--- config.mk ---
export PLATFORM = asap7
export DESIGN_NAME = mmio_key_in
export DESIGN_NICKNAME = d
export VERILOG_FILES = /design/src/rtl/mmio_pkg.sv /design/src/rtl/key_debounce.sv /design/src/rtl/mmio_key_in.sv
export SDC_FILE = /design/constraint.sdc
export NUM_CORES = 1
export LEC_CHECK = 0
export ABC_AREA = 1
export BUFFER_PORTS_ARGS = -buffer_cell BUFx4_ASAP7_75t_R
export CORE_AREA = 0.5 0.5 17.8 11.1
export CORNER = TC
export DETAILED_ROUTE_END_ITERATION = 8
export DIE_AREA = 0 0 18.3 11.6
export GPL_TIMING_DRIVEN = 0
export PLACE_DENSITY = 0.61
export SLEW_MARGIN = 0
export SYNTH_ARGS = -nofsm -noshare
export SYNTH_HDL_FRONTEND = slang
export SYNTH_HIERARCHICAL = 1
export SYNTH_MINIMUM_KEEP_SIZE = 0
export SYNTH_SLANG_ARGS = --single-unit
--- constraint.sdc ---
# times in ps, capacitances in fF
create_clock -name clk -period 880 [get_ports clk]
set_clock_uncertainty 5 [all_clocks]
set_input_delay 44 -clock clk [delete_from_list [all_inputs] [get_ports clk]]
set_output_delay 44 -clock clk [all_outputs]
set_load 2 [all_outputs]
--- src/rtl/mmio_pkg.sv ---
// Shared MMIO definitions for the single-cycle MIPS I/O space (addr[7] = 1).
package mmio_pkg;

  localparam logic [7:0] MMIO_LED       = 8'h80;
  localparam logic [7:0] MMIO_KEY_LEVEL = 8'h81;
  localparam logic [7:0] MMIO_KEY_EDGE  = 8'h82;
  localparam logic [7:0] MMIO_KEY_COUNT = 8'h83;
  localparam logic [7:0] MMIO_KEY_IE    = 8'h84;

  localparam int COUNT_W = 16;

  function automatic logic key_addr_hit(input logic [7:0] a);
    return (a >= MMIO_KEY_LEVEL) && (a <= MMIO_KEY_IE);
  endfunction

endpackage

--- src/rtl/key_debounce.sv ---
// One push-button: two-flop synchroniser on the raw active-low key, then a
// stable-level debouncer that emits a one-cycle press pulse on 0->1.
module key_debounce #(
  parameter int DEBOUNCE_CYCLES = 16
) (
  input  logic clk,
  input  logic rst,
  input  logic key_n,
  output logic stable,
  output logic press
);

  localparam int CW = (DEBOUNCE_CYCLES > 2) ? $clog2(DEBOUNCE_CYCLES) : 1;
  localparam logic [CW-1:0] CNT_LAST = CW'(DEBOUNCE_CYCLES - 1);

  logic [1:0]    sync_q;
  logic [CW-1:0] cnt_q;
  logic          sample;
  logic          accept;

  // Synchroniser holds the raw (active-low) level so reset reads as released.
  assign sample = ~sync_q[1];
  assign accept = (sample != stable) && (cnt_q == CNT_LAST);
  assign press  = accept & sample;

  always_ff @(posedge clk or posedge rst) begin
    if (rst) begin
      sync_q <= 2'b11;
      cnt_q  <= '0;
      stable <= 1'b0;
    end else begin
      sync_q <= {sync_q[0], key_n};
      if (sample == stable) begin
        cnt_q <= '0;
      end else if (accept) begin
        stable <= sample;
        cnt_q  <= '0;
      end else begin
        cnt_q <= cnt_q + CW'(1);
      end
    end
  end

endmodule

--- src/rtl/mmio_key_in.sv ---
// Push-button MMIO read port: debounced level, sticky press flags, press
// counter and maskable interrupt, read combinationally during a load.
module mmio_key_in
  import mmio_pkg::*;
#(
  parameter int N_KEYS          = 4,
  parameter int DEBOUNCE_CYCLES = 16
) (
  input  logic              clk,
  input  logic              rst,
  input  logic [N_KEYS-1:0] key_n,
  input  logic [7:0]        addr,
  input  logic              rd_en,
  input  logic              wr_en,
  input  logic [31:0]       wdata,
  output logic [31:0]       rdata,
  output logic              hit,
  output logic              irq
);

  logic [N_KEYS-1:0]  level;
  logic [N_KEYS-1:0]  press;
  logic [N_KEYS-1:0]  edge_q;
  logic [N_KEYS-1:0]  ie_q;
  logic [COUNT_W-1:0] count_q;
  logic               wr_edge;
  logic               wr_count;
  logic               wr_ie;
  logic               unused_wdata;

  assign unused_wdata = ^wdata[31:COUNT_W];

  for (genvar g = 0; g < N_KEYS; g++) begin : g_key
    key_debounce #(
      .DEBOUNCE_CYCLES(DEBOUNCE_CYCLES)
    ) u_key (
      .clk   (clk),
      .rst   (rst),
      .key_n (key_n[g]),
      .stable(level[g]),
      .press (press[g])
    );
  end

  assign hit      = key_addr_hit(addr);
  assign wr_edge  = wr_en && (addr == MMIO_KEY_EDGE);
  assign wr_count = wr_en && (addr == MMIO_KEY_COUNT);
  assign wr_ie    = wr_en && (addr == MMIO_KEY_IE);

  // A press landing on the same edge as a W1C keeps its flag; a COUNT load
  // on the same edge as a press discards that press from the count.
  always_ff @(posedge clk or posedge rst) begin
    if (rst) begin
      edge_q  <= '0;
      count_q <= '0;
      ie_q    <= '0;
    end else begin
      if (wr_edge) edge_q <= (edge_q & ~wdata[N_KEYS-1:0]) | press;
      else         edge_q <= edge_q | press;

      if (wr_count)    count_q <= wdata[COUNT_W-1:0];
      else if (|press) count_q <= count_q + COUNT_W'(1);

      if (wr_ie) ie_q <= wdata[N_KEYS-1:0];
    end
  end

  assign irq = |(edge_q & ie_q);

  always_comb begin
    rdata = '0;
    if (rd_en && hit) begin
      case (addr)
        MMIO_KEY_LEVEL: rdata[N_KEYS-1:0]  = level;
        MMIO_KEY_EDGE:  rdata[N_KEYS-1:0]  = edge_q;
        MMIO_KEY_COUNT: rdata[COUNT_W-1:0] = count_q;
        MMIO_KEY_IE:    rdata[N_KEYS-1:0]  = ie_q;
        default:        rdata = '0;
      endcase
    end
  end

endmodule

* After elaboration in Yosys (flattened, before gate mapping) *
Cells that the tools add are included.

operators by class
  add/subtract/negate cells = 5
  $lt $le $gt $ge = 2
  equal/unequal tests = 16
  mux-type cells = 14
  bitwise logic cells = 17
  reduce and logical (&&, ||, !) cells = 16

operators by type and width
  kind                   number
  $mux 16                3
  $mux 4                 9
  $eq 8x8->1 const B     4
  $add 16x1->16 const B  1
  $add 4x1->4 const B    4
  $eq 4x4->1 const B     4
  $pmux 4 s4             1
  $mux 12                1
  $logic_and 1x1->1      9
  $and 4x4->4            2
  $ge 8x8->1 const B     1
  $le 8x8->1 const B     1
  $not 1->1              8
  $or 4x4->4             2
  $reduce_and 2->1       4
  $reduce_or 4->1        2
  $and 1x1->1            4
  $eq 1x1->1             4
  $ne 1x1->1             4
  $not 4->4              1
  $reduce_bool 2->1      1

storage, ports and cells
  bits in registers = 52
  input port bits = 48
  output and inout port bits = 34
  word-level logic and storage cells = 85

* Longest topological paths before layout *
Gate-level depths: netlist (run 1).

  depth in word-level cells = 7
  gate-level depth with buffers = 9

* Hierarchy *
The synthesis (run 1) kept the hierarchy.

modules (own cells, without submodules)
  module                             times used  cells each  area each (µm²)  sequential area each (µm²)
  mmio_key_in                        1           281         32.834           9.098
  key_debounce (g_key[1].u_key ...)  3           31          5.016            2.654
  key_debounce (g_key[0].u_key)      1           31          4.986            2.654

* Worst setup path after synthesis (run 1) *
OpenSTA, ideal clock, no wires.

  path kind = register to register
  from = register g_key[1].u_key.cnt_q[0]
  to = register count_q[8]
  setup time = 27.9 ps
  arrival = 267.8 ps
  slack = 579.3 ps
  cell stages (with the launch flop) = 9
  path buffers = 0
  period minus slack after synthesis = 300.7 ps
  cell sequence = DFFASRHQNx1 > NOR2x2 > AND4x2 > NOR2x1 > NAND2x1 > INVx1 > AOI21x1 > NAND2x1 > NAND3x1

between the ends
  longest elaborated chain between the ends = 5

RTL lines
  element                      RTL line            text
  start: declaration           key_debounce.sv:17  logic [CW-1:0] cnt_q;
  start signal: assignment     key_debounce.sv:39  cnt_q <= cnt_q + CW'(1);
  $eq 4x4->1                   key_debounce.sv:23  assign accept = (sample != stable) && (cnt_q == CNT_LAST);
  $logic_and 1x1->1            key_debounce.sv:23
  $and 1x1->1                  key_debounce.sv:24  assign press = accept & sample;
  via press[1]                 mmio_key_in.sv:22   logic [N_KEYS-1:0] press;
  $reduce_or 4->1              mmio_key_in.sv:62   else if (|press) count_q <= count_q + COUNT_W'(1);
  $reduce_bool 2->1 (no line)  n/a
  end signal: assignment       mmio_key_in.sv:61   if (wr_count) count_q <= wdata[COUNT_W-1:0];
  end signal: assignment       mmio_key_in.sv:62
  end: declaration             mmio_key_in.sv:25   logic [COUNT_W-1:0] count_q;

The timed path passes the listed nets, and every way through them passes these cells.
A chain may end at the register's enable or synchronous reset.

* Worst setup path after layout (run 1) *
  from = register g_key[2].u_key.cnt_q[0]
  to = register count_q[15]

between the ends
  longest elaborated chain between the ends = 5

RTL lines
  element                      RTL line
  start: declaration           key_debounce.sv:17
  start signal: assignment     key_debounce.sv:39
  $eq 4x4->1                   key_debounce.sv:23
  $logic_and 1x1->1            key_debounce.sv:23
  $and 1x1->1                  key_debounce.sv:24
  via press[2]                 mmio_key_in.sv:22
  $reduce_or 4->1              mmio_key_in.sv:62
  $reduce_bool 2->1 (no line)  n/a

The timed path passes the listed nets, and every way through them passes these cells.

==> results of run 1 <==
==> logic make-up after synthesis <==
family	after synthesis	synth area share, %
flops	52	37.3
other cells	6	0.496
compound gates	71	15.5
buf+inv	92	9.51
xor+xnor	14	4.25
simple gates	170	32.9
==> cells in the mapped netlist (5+ instances only) <==
master                   number  area [um^2]
AOI21x1_ASAP7_75t_R          24         2.80
XOR2x2_ASAP7_75t_R           10         1.60
OAI21x1_ASAP7_75t_R          26         3.03
NAND3x1_ASAP7_75t_R           9         1.44
NOR2x2_ASAP7_75t_R           10         1.46
NOR3x1_ASAP7_75t_R            9         1.44
NAND2x2_ASAP7_75t_R           6        0.875
DFFASRHQNx1_ASAP7_75t_R      52         19.7
AND4x1_ASAP7_75t_R            9        0.919
TIEHIx1_ASAP7_75t_R           5        0.219
NOR2x1_ASAP7_75t_R           43         3.76
AND3x1_ASAP7_75t_R           16         1.40
NAND2x1_ASAP7_75t_R          51         4.46
AO21x1_ASAP7_75t_R           10        0.875
INVx1_ASAP7_75t_R            68         2.97
AND2x2_ASAP7_75t_R           11        0.962
BUFx2_ASAP7_75t_R            19         1.39
==> layer usage <==
| metal | part of all wire (%) | vias up |
|---|---|---|
| M1 | - | 1442 |
| M2 | 47 | 2072 |
| M3 | 43 | 188 |
| M4 | 7.8 | 50 |
| M5 | 2.6 | 0 |
| M6 | 0 | 0 |
| M7 | 0 | - |
==> power groups by stage <==
stage	clock network, mW	logic, mW	registers, mW
6_report	0.0368	0.0266	0.0534
5_1_grt	0.0397	0.0281	0.0537
4_1_cts	0.0378	0.0266	0.0535
3_5_place_dp	0	0.0259	0.0551
3_3_place_gp	0	0.0257	0.0550
2_1_floorplan	0	0.0194	0.0547
==> worst paths after layout <==
| path | from | to | cells past startpoint |
|---|---|---|---|
| worst max register to register | g_key[2].u_key/cnt_q[0]$_DFF_PP0_ | count_q[15]$_DFFE_PP0P_ | 8 |
| worst min register to register | g_key[0].u_key/sync_q[0]$_DFF_PP1_ | g_key[0].u_key/sync_q[1]$_DFF_PP1_ | 1 |
| max in group asynchronous | rst | ie_q[2]$_DFFE_PP0P_ | 3 |
| worst max-delay path | g_key[2].u_key/cnt_q[0]$_DFF_PP0_ | count_q[15]$_DFFE_PP0P_ | 8 |
| worst min-delay path | wdata[6] | count_q[6]$_DFFE_PP0P_ | 3 |
| min in group asynchronous | rst | g_key[2].u_key/cnt_q[2]$_DFF_PP0_ | 3 |
==> registers in the layout, indices dropped and copies added, names as in the netlist <==
signal	cells
count_q	16
edge_q	4
g_key.u_key/cnt_q	16
g_key.u_key/stable	4
g_key.u_key/sync_q	8
ie_q	4
==> metrics by stage <==
stage,instances,util (%),instance area (um^2)
after floorplan,467,-,55.6
after global placement,593,34.6,62.8
after detailed placement,593,34.6,62.8
after CTS,610,35.4,64.2
after global routing,610,35.4,64.2
final,610,35.4,64.2
==> what timing repair did <==
action                     in CTS  in global routing
setup endpoints to repair       0                  0
hold endpoints to repair       24                  0
hold buffers                    9                  0
==> worst max-delay path: cells and delay by family, from the launching register on <==
| family | cells | cell delay, ps |
|---|---|---|
| buffers and inverters | 1 | 27 |
| AOI/OAI and AO/OA | 3 | 73 |
| DFF | 1 | 82 |
| and+or+nand+nor | 4 | 116 |
==> layout make-up <==
type / instances / area, um^2
Multi-Input combinational cell: 255 / 27.9
Fill cell: 888 / 117
Buffer: 22 / 1.91
Sequential cell: 52 / 19.7
Timing Repair Buffer: 57 / 5.55
Clock buffer: 5 / 0.510
Tie cell: 68 / 2.97
Tap cell: 78 / 2.27
Clock inverter: 3 / 0.277
Inverter: 70 / 3.12
==> reports/qor.csv, run 1 <==
stage,metric,value,unit
die,start_util,29.1,%
route,drt-initial-drc-count,67,
die,fp.dieH,11.6,um
hold_path,hold_path.class,in2reg,
setup_path,cpMostUsedCell,OAI21x1_ASAP7_75t_R,
route,route.detailed.vias_per_inst,6.15,
clock_network,post_cts_setup_buffer_count,0,
setup_path,crit_fanout,7,
placement,number_of_input_and_output_port_buffers_inserted,48,
placement,detailedPlacementHpwl,829,um
route,m4WireLength,78,um
pwr,internal-power,0.0735,mW
pwr,p_sw_share,37.1,%
placement,globalplace.congestion,0.549,
pwr,powerDensity,1820,nW/um^2
die,design.die.area,212,um^2
sta,timing.hold.ws,3.88,ps
global_routing,grt_use_m3,10.6,%
global_routing,globalRouteOverflowTotal,0,
clock_network,cts-root-buf,BUFx4_ASAP7_75t_R,
clock_network,worst_setup_hold_path_clk_slew,33,ps
sta,slew-limit-headroom,31.3,%
route,detailedRoute.firstPassIterationCount,2,
sta,postLayoutSetupSlackWorst,553,ps
sta,fin_tns_setup,0,ps
setup_path,reg2reg_slack,553,ps
layout,most_common_library_cell_in_the_layout_ignoring_fill_and_taps,INVx1_ASAP7_75t_R,
global_routing,globalRouteTotalUtil,6.01,%
layout,drive_gt1_share,25.6,%
job,timing.max_cap.violations,0,
setup_path,timing.critical_path.required,917,ps
sta,final_hold_viol_count,0,
setup_path,critPathSlowestCell,DFFASRHQNx1_ASAP7_75t_R,
yosys,synthesis.yosys.warnings,36,
global_routing,grt_start_max_net_pins,25,
setup_path,cell_chain_of_the_critical_path,"NOR2x2, AND4x2, NOR2x1, NAND2x1, INVx1, AOI21x1, OAI21x1, OAI21x1",
clock_network,tritoncts.num_buffers,5,
yosys,synth.ff_latch_count,52,
route,routed-wl-m3,433,um
die,row_count,39,
route,m2_length,468,um
pwr,clock_power_share,31.5,%
pwr,ir_drop_worst_case_vdd,0.000659,V
layout,most-common-layout-cells,"INVx1_ASAP7_75t_R (68), BUFx4_ASAP7_75t_R (53), DFFASRHQNx1_ASAP7_75t_R (52), TIEHIx1_ASAP7_75t_R (52), NAND2x1_ASAP7_75t_R (51)",
setup_path,worstSetupPathType,reg2reg,
pwr,net-switching-power,0.0433,mW
status,status,"complete, no violations",
route,drt_wl_total,1.01,mm
sta,grt_setup_unrepaired,false,
pwr,power.share.sequential,45.7,%
sta,period_minus_slack,327,ps
route,via_count,3752,
yosys,synthDistinctLibCells,33,
sta,final.period_utilization,37.1,%
global_routing,grt_first_pass_wirelength,1.64,mm
clock_network,clk-insertion-delay-late,62,ps
layout,antenna-diode-count,0,
global_routing,grt_use_m2,15.9,%
yosys,synth_area_per_cell,0.131,um^2
route,antenna_violating_nets_post_route,0,
route,post-route-drc-count,0,
setup_path,critical_path_arrival,364,ps
yosys,synthesis.instances,405,
setup_path,critical_path.startpoint_type,flip-flop,
sta,clock.fmax,3060,MHz
sta,setup-violations-final,0,
layout,area_delta_synth_final,21.4,%
layout,fin_nets,579,
die,core_area,181,um^2
clock_network,numClockSinks,52,
global_routing,grt_most_used_layer,M2,
yosys,synth_ff_type,DFFASRHQNx1_ASAP7_75t_R,
pwr,leakagePower,49.3,nW
placement,dpl_worst_slack,553,ps
yosys,post_synth_instance_area,52.9,um^2
clock_network,cts_max_level,2,
clock_network,ctsLongestPathBuffers,2,
pwr,post-layout-total-power,0.117,mW
clock_network,tritoncts,built,
global_routing,m4_global_route_usage,1.84,%
yosys,synth_sequential_area_ratio,37.3,%
sta,timing_worst_slew_pin_value,220,ps
pwr,p_comb_share,22.8,%
setup_path,cp_slowest_stage_delay,82,ps
setup_path,type_of_element_capturing_the_critical_path,flip-flop,
global_routing,grt_pass1_vias,3439,
sta,finalMaxSlewViolations,0,
die,ios,82,
clock_network,postCtsResizedCells,0,
route,post_drt_wl_per_cell,1.65,um
die,die_x,18.3,um
yosys,synthArstFlopShare,100,%
Power figures use the tool's default switching activity.
==> inputs of run 2 (changes only) <==
--- a/config.mk
+++ b/config.mk
@@ -5,14 +5,14 @@
 export SDC_FILE = /design/constraint.sdc
 export NUM_CORES = 1
 export LEC_CHECK = 0
-export ABC_AREA = 1
+export ABC_AREA = 0
 export BUFFER_PORTS_ARGS = -buffer_cell BUFx4_ASAP7_75t_R
-export CORE_AREA = 0.5 0.5 17.8 11.1
+export CORE_AREA = 0.5 0.5 16.9 10.6
 export CORNER = TC
 export DETAILED_ROUTE_END_ITERATION = 8
-export DIE_AREA = 0 0 18.3 11.6
+export DIE_AREA = 0 0 17.4 11.1
 export GPL_TIMING_DRIVEN = 0
-export PLACE_DENSITY = 0.61
+export PLACE_DENSITY = 0.63
 export SLEW_MARGIN = 0
 export SYNTH_ARGS = -nofsm -noshare
 export SYNTH_HDL_FRONTEND = slang
==> constraint.sdc (replaced) <==
# times in ps, capacitances in fF
create_clock -name clk -period 285 [get_ports clk]
set_clock_uncertainty 5 [all_clocks]
set_input_delay 14.25 -clock clk [delete_from_list [all_inputs] [get_ports clk]]
set_output_delay 14.25 -clock clk [all_outputs]
set_load 2 [all_outputs]
==> reports/qor.csv, run 2 <==
stage,metric,value,unit,change
layout,antenna-diode-count,0,,unchanged
route,detailedRoute.firstPassIterationCount,3,,was 2
layout,final-seq-area,19.7,um^2,unchanged
yosys,yosysTopAreaCellShare,41.7,%,was 37.3%
sta,finalMaxSlewViolations,0,,unchanged
global_routing,globalRouteTotalUtil,6.63,%,was 6.01%
clock_network,cts_max_level,2,,unchanged
clock_network,tritoncts,built,,unchanged
placement,dpl_worst_slack,-51.8,ps,was 553 ps
yosys,synthesis.instances,334,,was 405
sta,period_minus_slack,317,ps,was 327 ps
clock_network,clk-insertion-delay-late,59,ps,was 62 ps
global_routing,grt_start_max_net_pins,25,,unchanged
pwr,post-layout-total-power,0.374,mW,was 0.117 mW
layout,postLayoutCoreUtil,38.7,%,was 35.4%
yosys,synth.ff_latch_count,52,,unchanged
die,core_area,163,um^2,was 181 um^2
route,post_drt_wl_per_cell,1.74,um,was 1.65 um
setup_path,critical_path_arrival,367,ps,was 364 ps
pwr,powerDensity,5920,nW/um^2,was 1820 nW/um^2
yosys,leading_cell_types_by_total_area_after_synthesis,"DFFASRHQNx1_ASAP7_75t_R (42%), AND3x1_ASAP7_75t_R (5.2%), AO31x2_ASAP7_75t_R (4.9%)",,"was DFFASRHQNx1_ASAP7_75t_R (37%), NAND2x1_ASAP7_75t_R (8.4%), NOR2x1_ASAP7_75t_R (7.1%)"
global_routing,grt_first_pass_wirelength,1.65,mm,was 1.64 mm
setup_path,timing.critical_path.from,g_key[0].u_key/cnt_q[2]$_DFF_PP0_,,was g_key[2].u_key/cnt_q[0]$_DFF_PP0_
layout,post-route-cell-area,63.1,um^2,was 64.2 um^2
route,drt-initial-drc-count,101,,was 67
setup_path,critical_path.reg2reg.startpoint,g_key[0].u_key/cnt_q[2]$_DFF_PP0_,,was g_key[2].u_key/cnt_q[0]$_DFF_PP0_
yosys,synth_adder_area_share,0,%,unchanged
setup_path,critPathSlowestCell,DFFASRHQNx1_ASAP7_75t_R,,unchanged
route,antenna_violating_nets_post_route,0,,unchanged
placement,globalplace.congestion,0.542,,was 0.549
placement,placement_stage_cell_area,57.4,um^2,was 62.8 um^2
die,ios,82,,unchanged
yosys,post_synth_instance_area,47.3,um^2,was 52.9 um^2
clock_network,ctsLongestPathBuffers,2,,unchanged
yosys,synth_xor_area_share,5.12,%,was 4.25%
setup_path,crit_fanout,7,,unchanged
setup_path,cpMostUsedCell,OR4x1_ASAP7_75t_R,,was OAI21x1_ASAP7_75t_R
pwr,leakagePower,51.7,nW,was 49.3 nW
setup_path,type_of_element_capturing_the_critical_path,flip-flop,,unchanged
route,via_count,3701,,"was 3,752"
die,fp.dieH,11.1,um,was 11.6 um
placement,place_inst,518,,was 593
yosys,synth_commonest_cells,"DFFASRHQNx1_ASAP7_75t_R (52), INVx1_ASAP7_75t_R (41), AND3x1_ASAP7_75t_R (28)",,"was INVx1_ASAP7_75t_R (68), DFFASRHQNx1_ASAP7_75t_R (52), NAND2x1_ASAP7_75t_R (51)"
clock_network,tritoncts.num_buffers,5,,unchanged
placement,detailedPlacementHpwl,775,um,was 829 um
sta,setup-violations-final,16,,was 0
sta,final.period_utilization,111,%,was 37.1%
setup_path,cell_chain_of_the_critical_path,"OR4x1, INVx2, AND3x4, OR4x1, BUFx6f, AND4x1, XNOR2x2, AO21x1",,"was NOR2x2, AND4x2, NOR2x1, NAND2x1, INVx1, AOI21x1, OAI21x1, OAI21x1"
yosys,synth_compound_area_share,16.0,%,was 15.5%
setup_path,worstSetupPathType,reg2reg,,unchanged
sta,final_hold_viol_count,0,,unchanged
clock_network,numClockSinks,52,,unchanged
sta,postLayoutSetupSlackWorst,-31.7,ps,was 553 ps
yosys,synth_ff_type,DFFASRHQNx1_ASAP7_75t_R,,unchanged
layout,fin_nets,560,,was 579
job,timing.max_cap.violations,0,,unchanged
yosys,synthesis.yosys.warnings,36,,unchanged
yosys,synth.most_common_cell,DFFASRHQNx1_ASAP7_75t_R,,was INVx1_ASAP7_75t_R
die,start_util,29.0,%,was 29.1%
status,failed_checks,setup timing,,
yosys,synthDistinctLibCells,37,,was 33
yosys,synth_area_per_cell,0.142,um^2,was 0.131 um^2
global_routing,grt_pass1_vias,3469,,"was 3,439"
die,row_count,37,,was 39
sta,slew-limit-headroom,30.6,%,was 31.3%
status,status,"complete, but fails checks",,"was complete, no violations"
route,post-route-drc-count,0,,unchanged
layout,drive_gt1_share,42.1,%,was 25.6%
setup_path,timing.critical_path.required,336,ps,was 917 ps
global_routing,globalRouteOverflowTotal,0,,unchanged
layout,top_regs,"count_q (16), g_key.u_key/cnt_q (16), g_key.u_key/sync_q (8)",,unchanged
clock_network,worst_setup_hold_path_clk_slew,29,ps,was 33 ps
route,route.detailed.vias_per_inst,6.30,,was 6.15
sta,timing.hold.ws,2.75,ps,was 3.88 ps
clock_network,cts-root-buf,BUFx4_ASAP7_75t_R,,unchanged
layout,multiInputGateArea,23.4,um^2,was 27.9 um^2
die,die_x,17.4,um,was 18.3 um
pwr,ir_drop_worst_case_vdd,0.00224,V,was 0.000659 V
route,drt_wl_total,1.02,mm,was 1.01 mm
sta,fin_tns_setup,-401,ps,was 0 ps
setup_path,cp_slowest_stage_delay,71,ps,was 82 ps
yosys,synthArstFlopShare,100,%,unchanged
layout,layoutNonFillerInstCount,587,,was 610
layout,most-common-layout-cells,"BUFx2_ASAP7_75t_R (67), BUFx4_ASAP7_75t_R (53), DFFASRHQNx1_ASAP7_75t_R (52), TIEHIx1_ASAP7_75t_R (52), INVx1_ASAP7_75t_R (41)",,"was INVx1_ASAP7_75t_R (68), BUFx4_ASAP7_75t_R (53), DFFASRHQNx1_ASAP7_75t_R (52), TIEHIx1_ASAP7_75t_R (52), NAND2x1_ASAP7_75t_R (51)"
sta,clock.fmax,3160,MHz,was 3060 MHz
hold_path,timing.hold.worst.start,wdata[0],,was wdata[6]
hold_path,hold_path.class,in2reg,,unchanged
yosys,synth_comb_area_leader,simple AND/OR/NAND/NOR gates,,unchanged
die,design.die.area,193,um^2,was 212 um^2
yosys,simple_gate_share_of_the_synthesized_area,27.5,%,was 32.9%
layout,area_delta_synth_final,33.4,%,was 21.4%
setup_path,critical_path.startpoint_type,flip-flop,,unchanged
yosys,synth_sequential_area_ratio,41.7,%,was 37.3%
layout,most_common_library_cell_in_the_layout_ignoring_fill_and_taps,BUFx2_ASAP7_75t_R,,was INVx1_ASAP7_75t_R
placement,number_of_input_and_output_port_buffers_inserted,48,,unchanged
sta,timing_worst_slew_pin_value,222,ps,was 220 ps
yosys,synth_largest_area_cell,DFFASRHQNx1_ASAP7_75t_R,,unchanged
layout,fill_cells,784,,was 888
sta,grt_setup_unrepaired,true,,was false
run 2: cell types whose count changed after synthesis, sizes merged, moves of 11 or more:
cell,before,now
AOI21,24,3
AND3,16,32
INV,70,46
AND4,12,23
NAND2,57,5
OAI21,26,8
NOR2,53,25
run 2: layout make-up:
cell class	count	area share (%)
inverter	46	3.33
clock inverter	1	0.139
clock buffer	7	1.20
sequential	52	31.2
buffer	27	3.60
tap	74	3.42
multi-input combinational	203	37.2
tie	68	4.71
timing repair buffer	109	15.2
run 2: worst max-delay path: cells and delay by family (launching register included):
kind                   cells  cell delay, ps
flip-flops                 1              71
XOR/XNOR                   1              36
buffers and inverters      2              41
AND/OR/NAND/NOR            4             137
AO/OA/AOI/OAI              1              20
run 2: power breakdown:
| group | switching (mW) | internal (mW) | leakage, nW |
|---|---|---|---|
| clock network | 0.0688 | 0.0489 | 1.01 |
| logic | 0.0425 | 0.0477 | 42.6 |
| registers | 0.0105 | 0.155 | 8.17 |
run 2: kinds of logic after synthesis:
logic type,Yosys count
AND/OR/NAND/NOR,131
buffers and inverters,73
AO/OA/AOI/OAI,57
flip-flops,52
XOR/XNOR,15
other,6
run 2: final timing paths:
kind	slack [ps]	end	cells after the start
max in group asynchronous	208	edge_q[3]$_DFF_PP0_	3
setup / recovery	-32	count_q[6]$_DFFE_PP0P_	8
setup reg to reg	-32	count_q[6]$_DFFE_PP0P_	8
hold reg to reg	41	g_key[0].u_key/sync_q[1]$_DFF_PP1_	1
min in group asynchronous	8	g_key[1].u_key/stable$_DFFE_PP0P_	4
hold / removal	3	edge_q[0]$_DFF_PP0_	4
run 2: repair_timing:
| action | CTS | global route |
|---|---|---|
| gates resized for setup | 2 | 0 |
| hold buffers | 44 | 0 |
| setup buffers | 15 | 2 |
| hold endpoints to repair | 56 | 0 |
| pin swaps | 7 | 1 |
| setup endpoints to repair | 16 | 16 |
run 2: routing by layer:
layer	GRT usage, %	wire length [um]
M2	17.3	450
M3	12.2	458
M4	2.04	88
M5	0.968	23
M6	0	0
M7	0	0
==> inputs of run 3 (changes only) <==
--- a/config.mk
+++ b/config.mk
@@ -6,13 +6,14 @@
 export NUM_CORES = 1
 export LEC_CHECK = 0
 export ABC_AREA = 0
+export ABC_CLOCK_PERIOD_IN_PS = 285
 export BUFFER_PORTS_ARGS = -buffer_cell BUFx4_ASAP7_75t_R
-export CORE_AREA = 0.5 0.5 16.9 10.6
+export CORE_AREA = 0.5 0.5 13.2 8.4
 export CORNER = TC
 export DETAILED_ROUTE_END_ITERATION = 8
-export DIE_AREA = 0 0 17.4 11.1
+export DIE_AREA = 0 0 13.7 8.9
 export GPL_TIMING_DRIVEN = 0
-export PLACE_DENSITY = 0.63
+export PLACE_DENSITY = 0.88
 export SLEW_MARGIN = 0
 export SYNTH_ARGS = -nofsm -noshare
 export SYNTH_HDL_FRONTEND = slang
==> reports/qor.csv, run 3 (same netlist as run 2, synthesis figures left out) <==
stage,metric,value,unit,change
job,timing.max_cap.violations,0,,unchanged
route,m2_length,345,um,was 450 um
route,detailedRoute.firstPassIterationCount,4,,was 3
die,row_count,29,,was 37
clock_network,cts_max_level,2,,unchanged
setup_path,worst_r2r_endpoint,count_q[3]$_DFFE_PP0P_,,was count_q[6]$_DFFE_PP0P_
setup_path,critical_path.top_delay_family,simple AND/OR/NAND/NOR gates,,unchanged
sta,timing_worst_slew_pin_value,207,ps,was 222 ps
global_routing,grt_first_pass_wirelength,1.57,mm,was 1.65 mm
setup_path,worstPathBufferInverterCount,2,,unchanged
die,ios,82,,unchanged
pwr,clock_power_share,31.3,%,was 31.5%
placement,detailedPlacementHpwl,719,um,was 775 um
route,routed-wl-m3,456,um,was 458 um
sta,period_minus_slack,326,ps,was 317 ps
layout,layoutNonFillerInstCount,567,,was 587
layout,top_regs,"count_q (16), g_key.u_key/cnt_q (16), g_key.u_key/sync_q (8)",,unchanged
clock_network,tritoncts.num_buffers,5,,unchanged
setup_path,type_of_element_capturing_the_critical_path,flip-flop,,unchanged
die,design.die.area,122,um^2,was 193 um^2
pwr,power.share.sequential,45.2,%,was 44.4%
die,start_util,47.8,%,was 29.0%
sta,final_hold_viol_count,0,,unchanged
setup_path,reg2reg_slack,-41,ps,was -32 ps
setup_path,critical_path.startpoint_type,flip-flop,,unchanged
route,post_drt_wl_per_cell,1.74,um,about the same
route,route.detailed.vias_per_inst,6.69,,was 6.30
hold_path,hold-path-cell-count,4,,unchanged
clock_network,cts-root-buf,BUFx4_ASAP7_75t_R,,unchanged
layout,most-common-layout-cells,"BUFx2_ASAP7_75t_R (65), BUFx4_ASAP7_75t_R (53), DFFASRHQNx1_ASAP7_75t_R (52), TIEHIx1_ASAP7_75t_R (52), INVx1_ASAP7_75t_R (41)",,"was BUFx2_ASAP7_75t_R (67), BUFx4_ASAP7_75t_R (53), DFFASRHQNx1_ASAP7_75t_R (52), TIEHIx1_ASAP7_75t_R (52), INVx1_ASAP7_75t_R (41)"
setup_path,worst_r2r_path_depth,8,,unchanged
clock_network,clk-insertion-delay-late,59,ps,about the same
global_routing,globalRouteTotalUtil,10.1,%,was 6.63%
global_routing,grt_pass1_vias,3338,,"was 3,469"
route,drt_wl_total,984,um,was 1.02 mm
setup_path,cp_slowest_stage_delay,76,ps,was 71 ps
setup_path,cell_chain_of_the_critical_path,"OR4x1, INVx2, AND3x4, OR4x1, BUFx6f, AND3x4, XNOR2x1, AO21x1",,"was OR4x1, INVx2, AND3x4, OR4x1, BUFx6f, AND4x1, XNOR2x2, AO21x1"
clock_network,ctsLongestPathBuffers,2,,unchanged
die,die_x,13.7,um,was 17.4 um
sta,finalMaxSlewViolations,0,,unchanged
die,core_area,98.9,um^2,was 163 um^2
route,post-route-drc-count,0,,unchanged
setup_path,critical_path.reg2reg.startpoint,g_key[2].u_key/cnt_q[1]$_DFF_PP0_,,was g_key[0].u_key/cnt_q[2]$_DFF_PP0_
hold_path,timing.hold.worst.start,wdata[13],,was wdata[0]
pwr,ir_drop_worst_case_vdd,0.00238,V,was 0.00224 V
clock_network,worst_setup_hold_path_clk_slew,27,ps,was 29 ps
sta,slew-limit-headroom,35.2,%,was 30.6%
sta,grt_setup_unrepaired,true,,unchanged
global_routing,globalRouteOverflowTotal,0,,unchanged
setup_path,worstSetupPathType,reg2reg,,unchanged
setup_path,crit_fanout,7,,unchanged
die,fp.dieH,8.90,um,was 11.1 um
route,m4WireLength,146,um,was 88 um
sta,postLayoutSetupSlackWorst,-41.5,ps,was -31.7 ps
clock_network,tritoncts,built,,unchanged
pwr,net-switching-power,0.120,mW,was 0.122 mW
placement,place_inst,502,,was 518
hold_path,hold_path.class,in2reg,,unchanged
pwr,p_comb_share,23.6,%,was 24.1%
pwr,leakagePower,51.5,nW,was 51.7 nW
layout,postLayoutCoreUtil,63.0,%,was 38.7%
route,drt-initial-drc-count,116,,was 101
placement,globalplace.congestion,0.594,,was 0.542
sta,final.period_utilization,115,%,was 111%
status,status,"complete, but fails checks",,unchanged
pwr,internal-power,0.250,mW,was 0.252 mW
global_routing,grt_start_max_net_pins,25,,unchanged
route,via_count,3794,,"was 3,701"
placement,dpl_worst_slack,-48.9,ps,was -51.8 ps
hold_path,min_delay_worst_endpoint,count_q[13]$_DFFE_PP0P_,,was edge_q[0]$_DFF_PP0_
layout,drive_gt1_share,41.8,%,was 42.1%
sta,clock.fmax,3060,MHz,was 3160 MHz
setup_path,timing.critical_path.required,323,ps,was 336 ps
placement,number_of_input_and_output_port_buffers_inserted,48,,unchanged
setup_path,critPathSlowestCell,DFFASRHQNx1_ASAP7_75t_R,,unchanged
status,failed_checks,setup timing,,unchanged
route,antenna_violating_nets_post_route,0,,unchanged
layout,area_delta_synth_final,31.8,%,was 33.4%
layout,fin_nets,556,,was 560
setup_path,critical_path_arrival,364,ps,was 367 ps
clock_network,numClockSinks,52,,unchanged
pwr,p_sw_share,32.4,%,was 32.6%
layout,antenna-diode-count,0,,unchanged
sta,setup-violations-final,16,,unchanged
layout,most_common_library_cell_in_the_layout_ignoring_fill_and_taps,BUFx2_ASAP7_75t_R,,unchanged
pwr,powerDensity,5930,nW/um^2,was 5920 nW/um^2
## run 3: cell type report
class | instances | area [um^2]
Tap cell | 58 | 1.69
Buffer | 27 | 2.27
Fill cell | 439 | 36.6
Inverter | 46 | 2.10
Clock inverter | 1 | 0.0875
Sequential cell | 52 | 19.7
Clock buffer | 7 | 0.758
Tie cell | 68 | 2.97
Timing Repair Buffer | 105 | 9.33
Multi-Input combinational cell | 203 | 23.4
## run 3: power groups by stage
stage	Combinational (mW)	Sequential [mW]	Clock [mW]
after global placement	0.0693	0.173	0
after detailed placement	0.0703	0.173	0
final	0.0872	0.167	0.116
after global routing	0.0910	0.167	0.123
after floorplan	0.0507	0.172	0
after CTS	0.0849	0.167	0.117
## run 3: repair_timing
action	CTS	global route
setup buffers	14	1
endpoints found under the hold margin	56	3
pin swaps	5	1
hold buffers	39	3
gates resized for setup	2	1
endpoints found under the setup margin	16	16
## run 3: routing by layer
| metal | part of all wire (%) | track usage, % | up-vias |
|---|---|---|---|
| M7 | 0 | 0 | - |
| M5 | 3.6 | 2.75 | 0 |
| M6 | 0 | 0 | 0 |
| M3 | 46 | 18.8 | 322 |
| M1 | - | - | 1407 |
| M4 | 15 | 2.96 | 52 |
| M2 | 35 | 25.1 | 2013 |
## run 3: how the worst max path moves through the flow
stage,from,end,slack [ps],cells after the start
global placement,g_key[2].u_key/cnt_q[0]$_DFF_PP0_,count_q[6]$_DFFE_PP0P_,-47,8
floorplan,g_key[2].u_key/cnt_q[0]$_DFF_PP0_,count_q[6]$_DFFE_PP0P_,-30,8
CTS,g_key[2].u_key/cnt_q[1]$_DFF_PP0_,count_q[6]$_DFFE_PP0P_,-39,8
global route,g_key[2].u_key/cnt_q[1]$_DFF_PP0_,count_q[6]$_DFFE_PP0P_,-51,8
detailed placement,g_key[2].u_key/cnt_q[0]$_DFF_PP0_,count_q[3]$_DFFE_PP0P_,-49,8
finish,g_key[2].u_key/cnt_q[1]$_DFF_PP0_,count_q[3]$_DFFE_PP0P_,-41,8
## run 3: worst min-delay path, cell delays in order
cell and delay, ps:
BUFx2_ASAP7_75t_R 15, BUFx4_ASAP7_75t_R 24, AND4x1_ASAP7_75t_R 18, AO31x2_ASAP7_75t_R 13
## run 3: per-stage QoR
step           setup TNS, ps  total power [mW]  area, um^2  hold WS [ps]
2_1_floorplan           -238             0.222        50.3         -1.13
3_3_place_gp            -497             0.242        56.9          21.8
3_5_place_dp            -534             0.244        56.9          21.9
4_1_cts                 -502             0.368        62.0         0.182
5_1_grt                 -667             0.381        62.3         0.722
6_report                -533             0.370        62.3          2.00
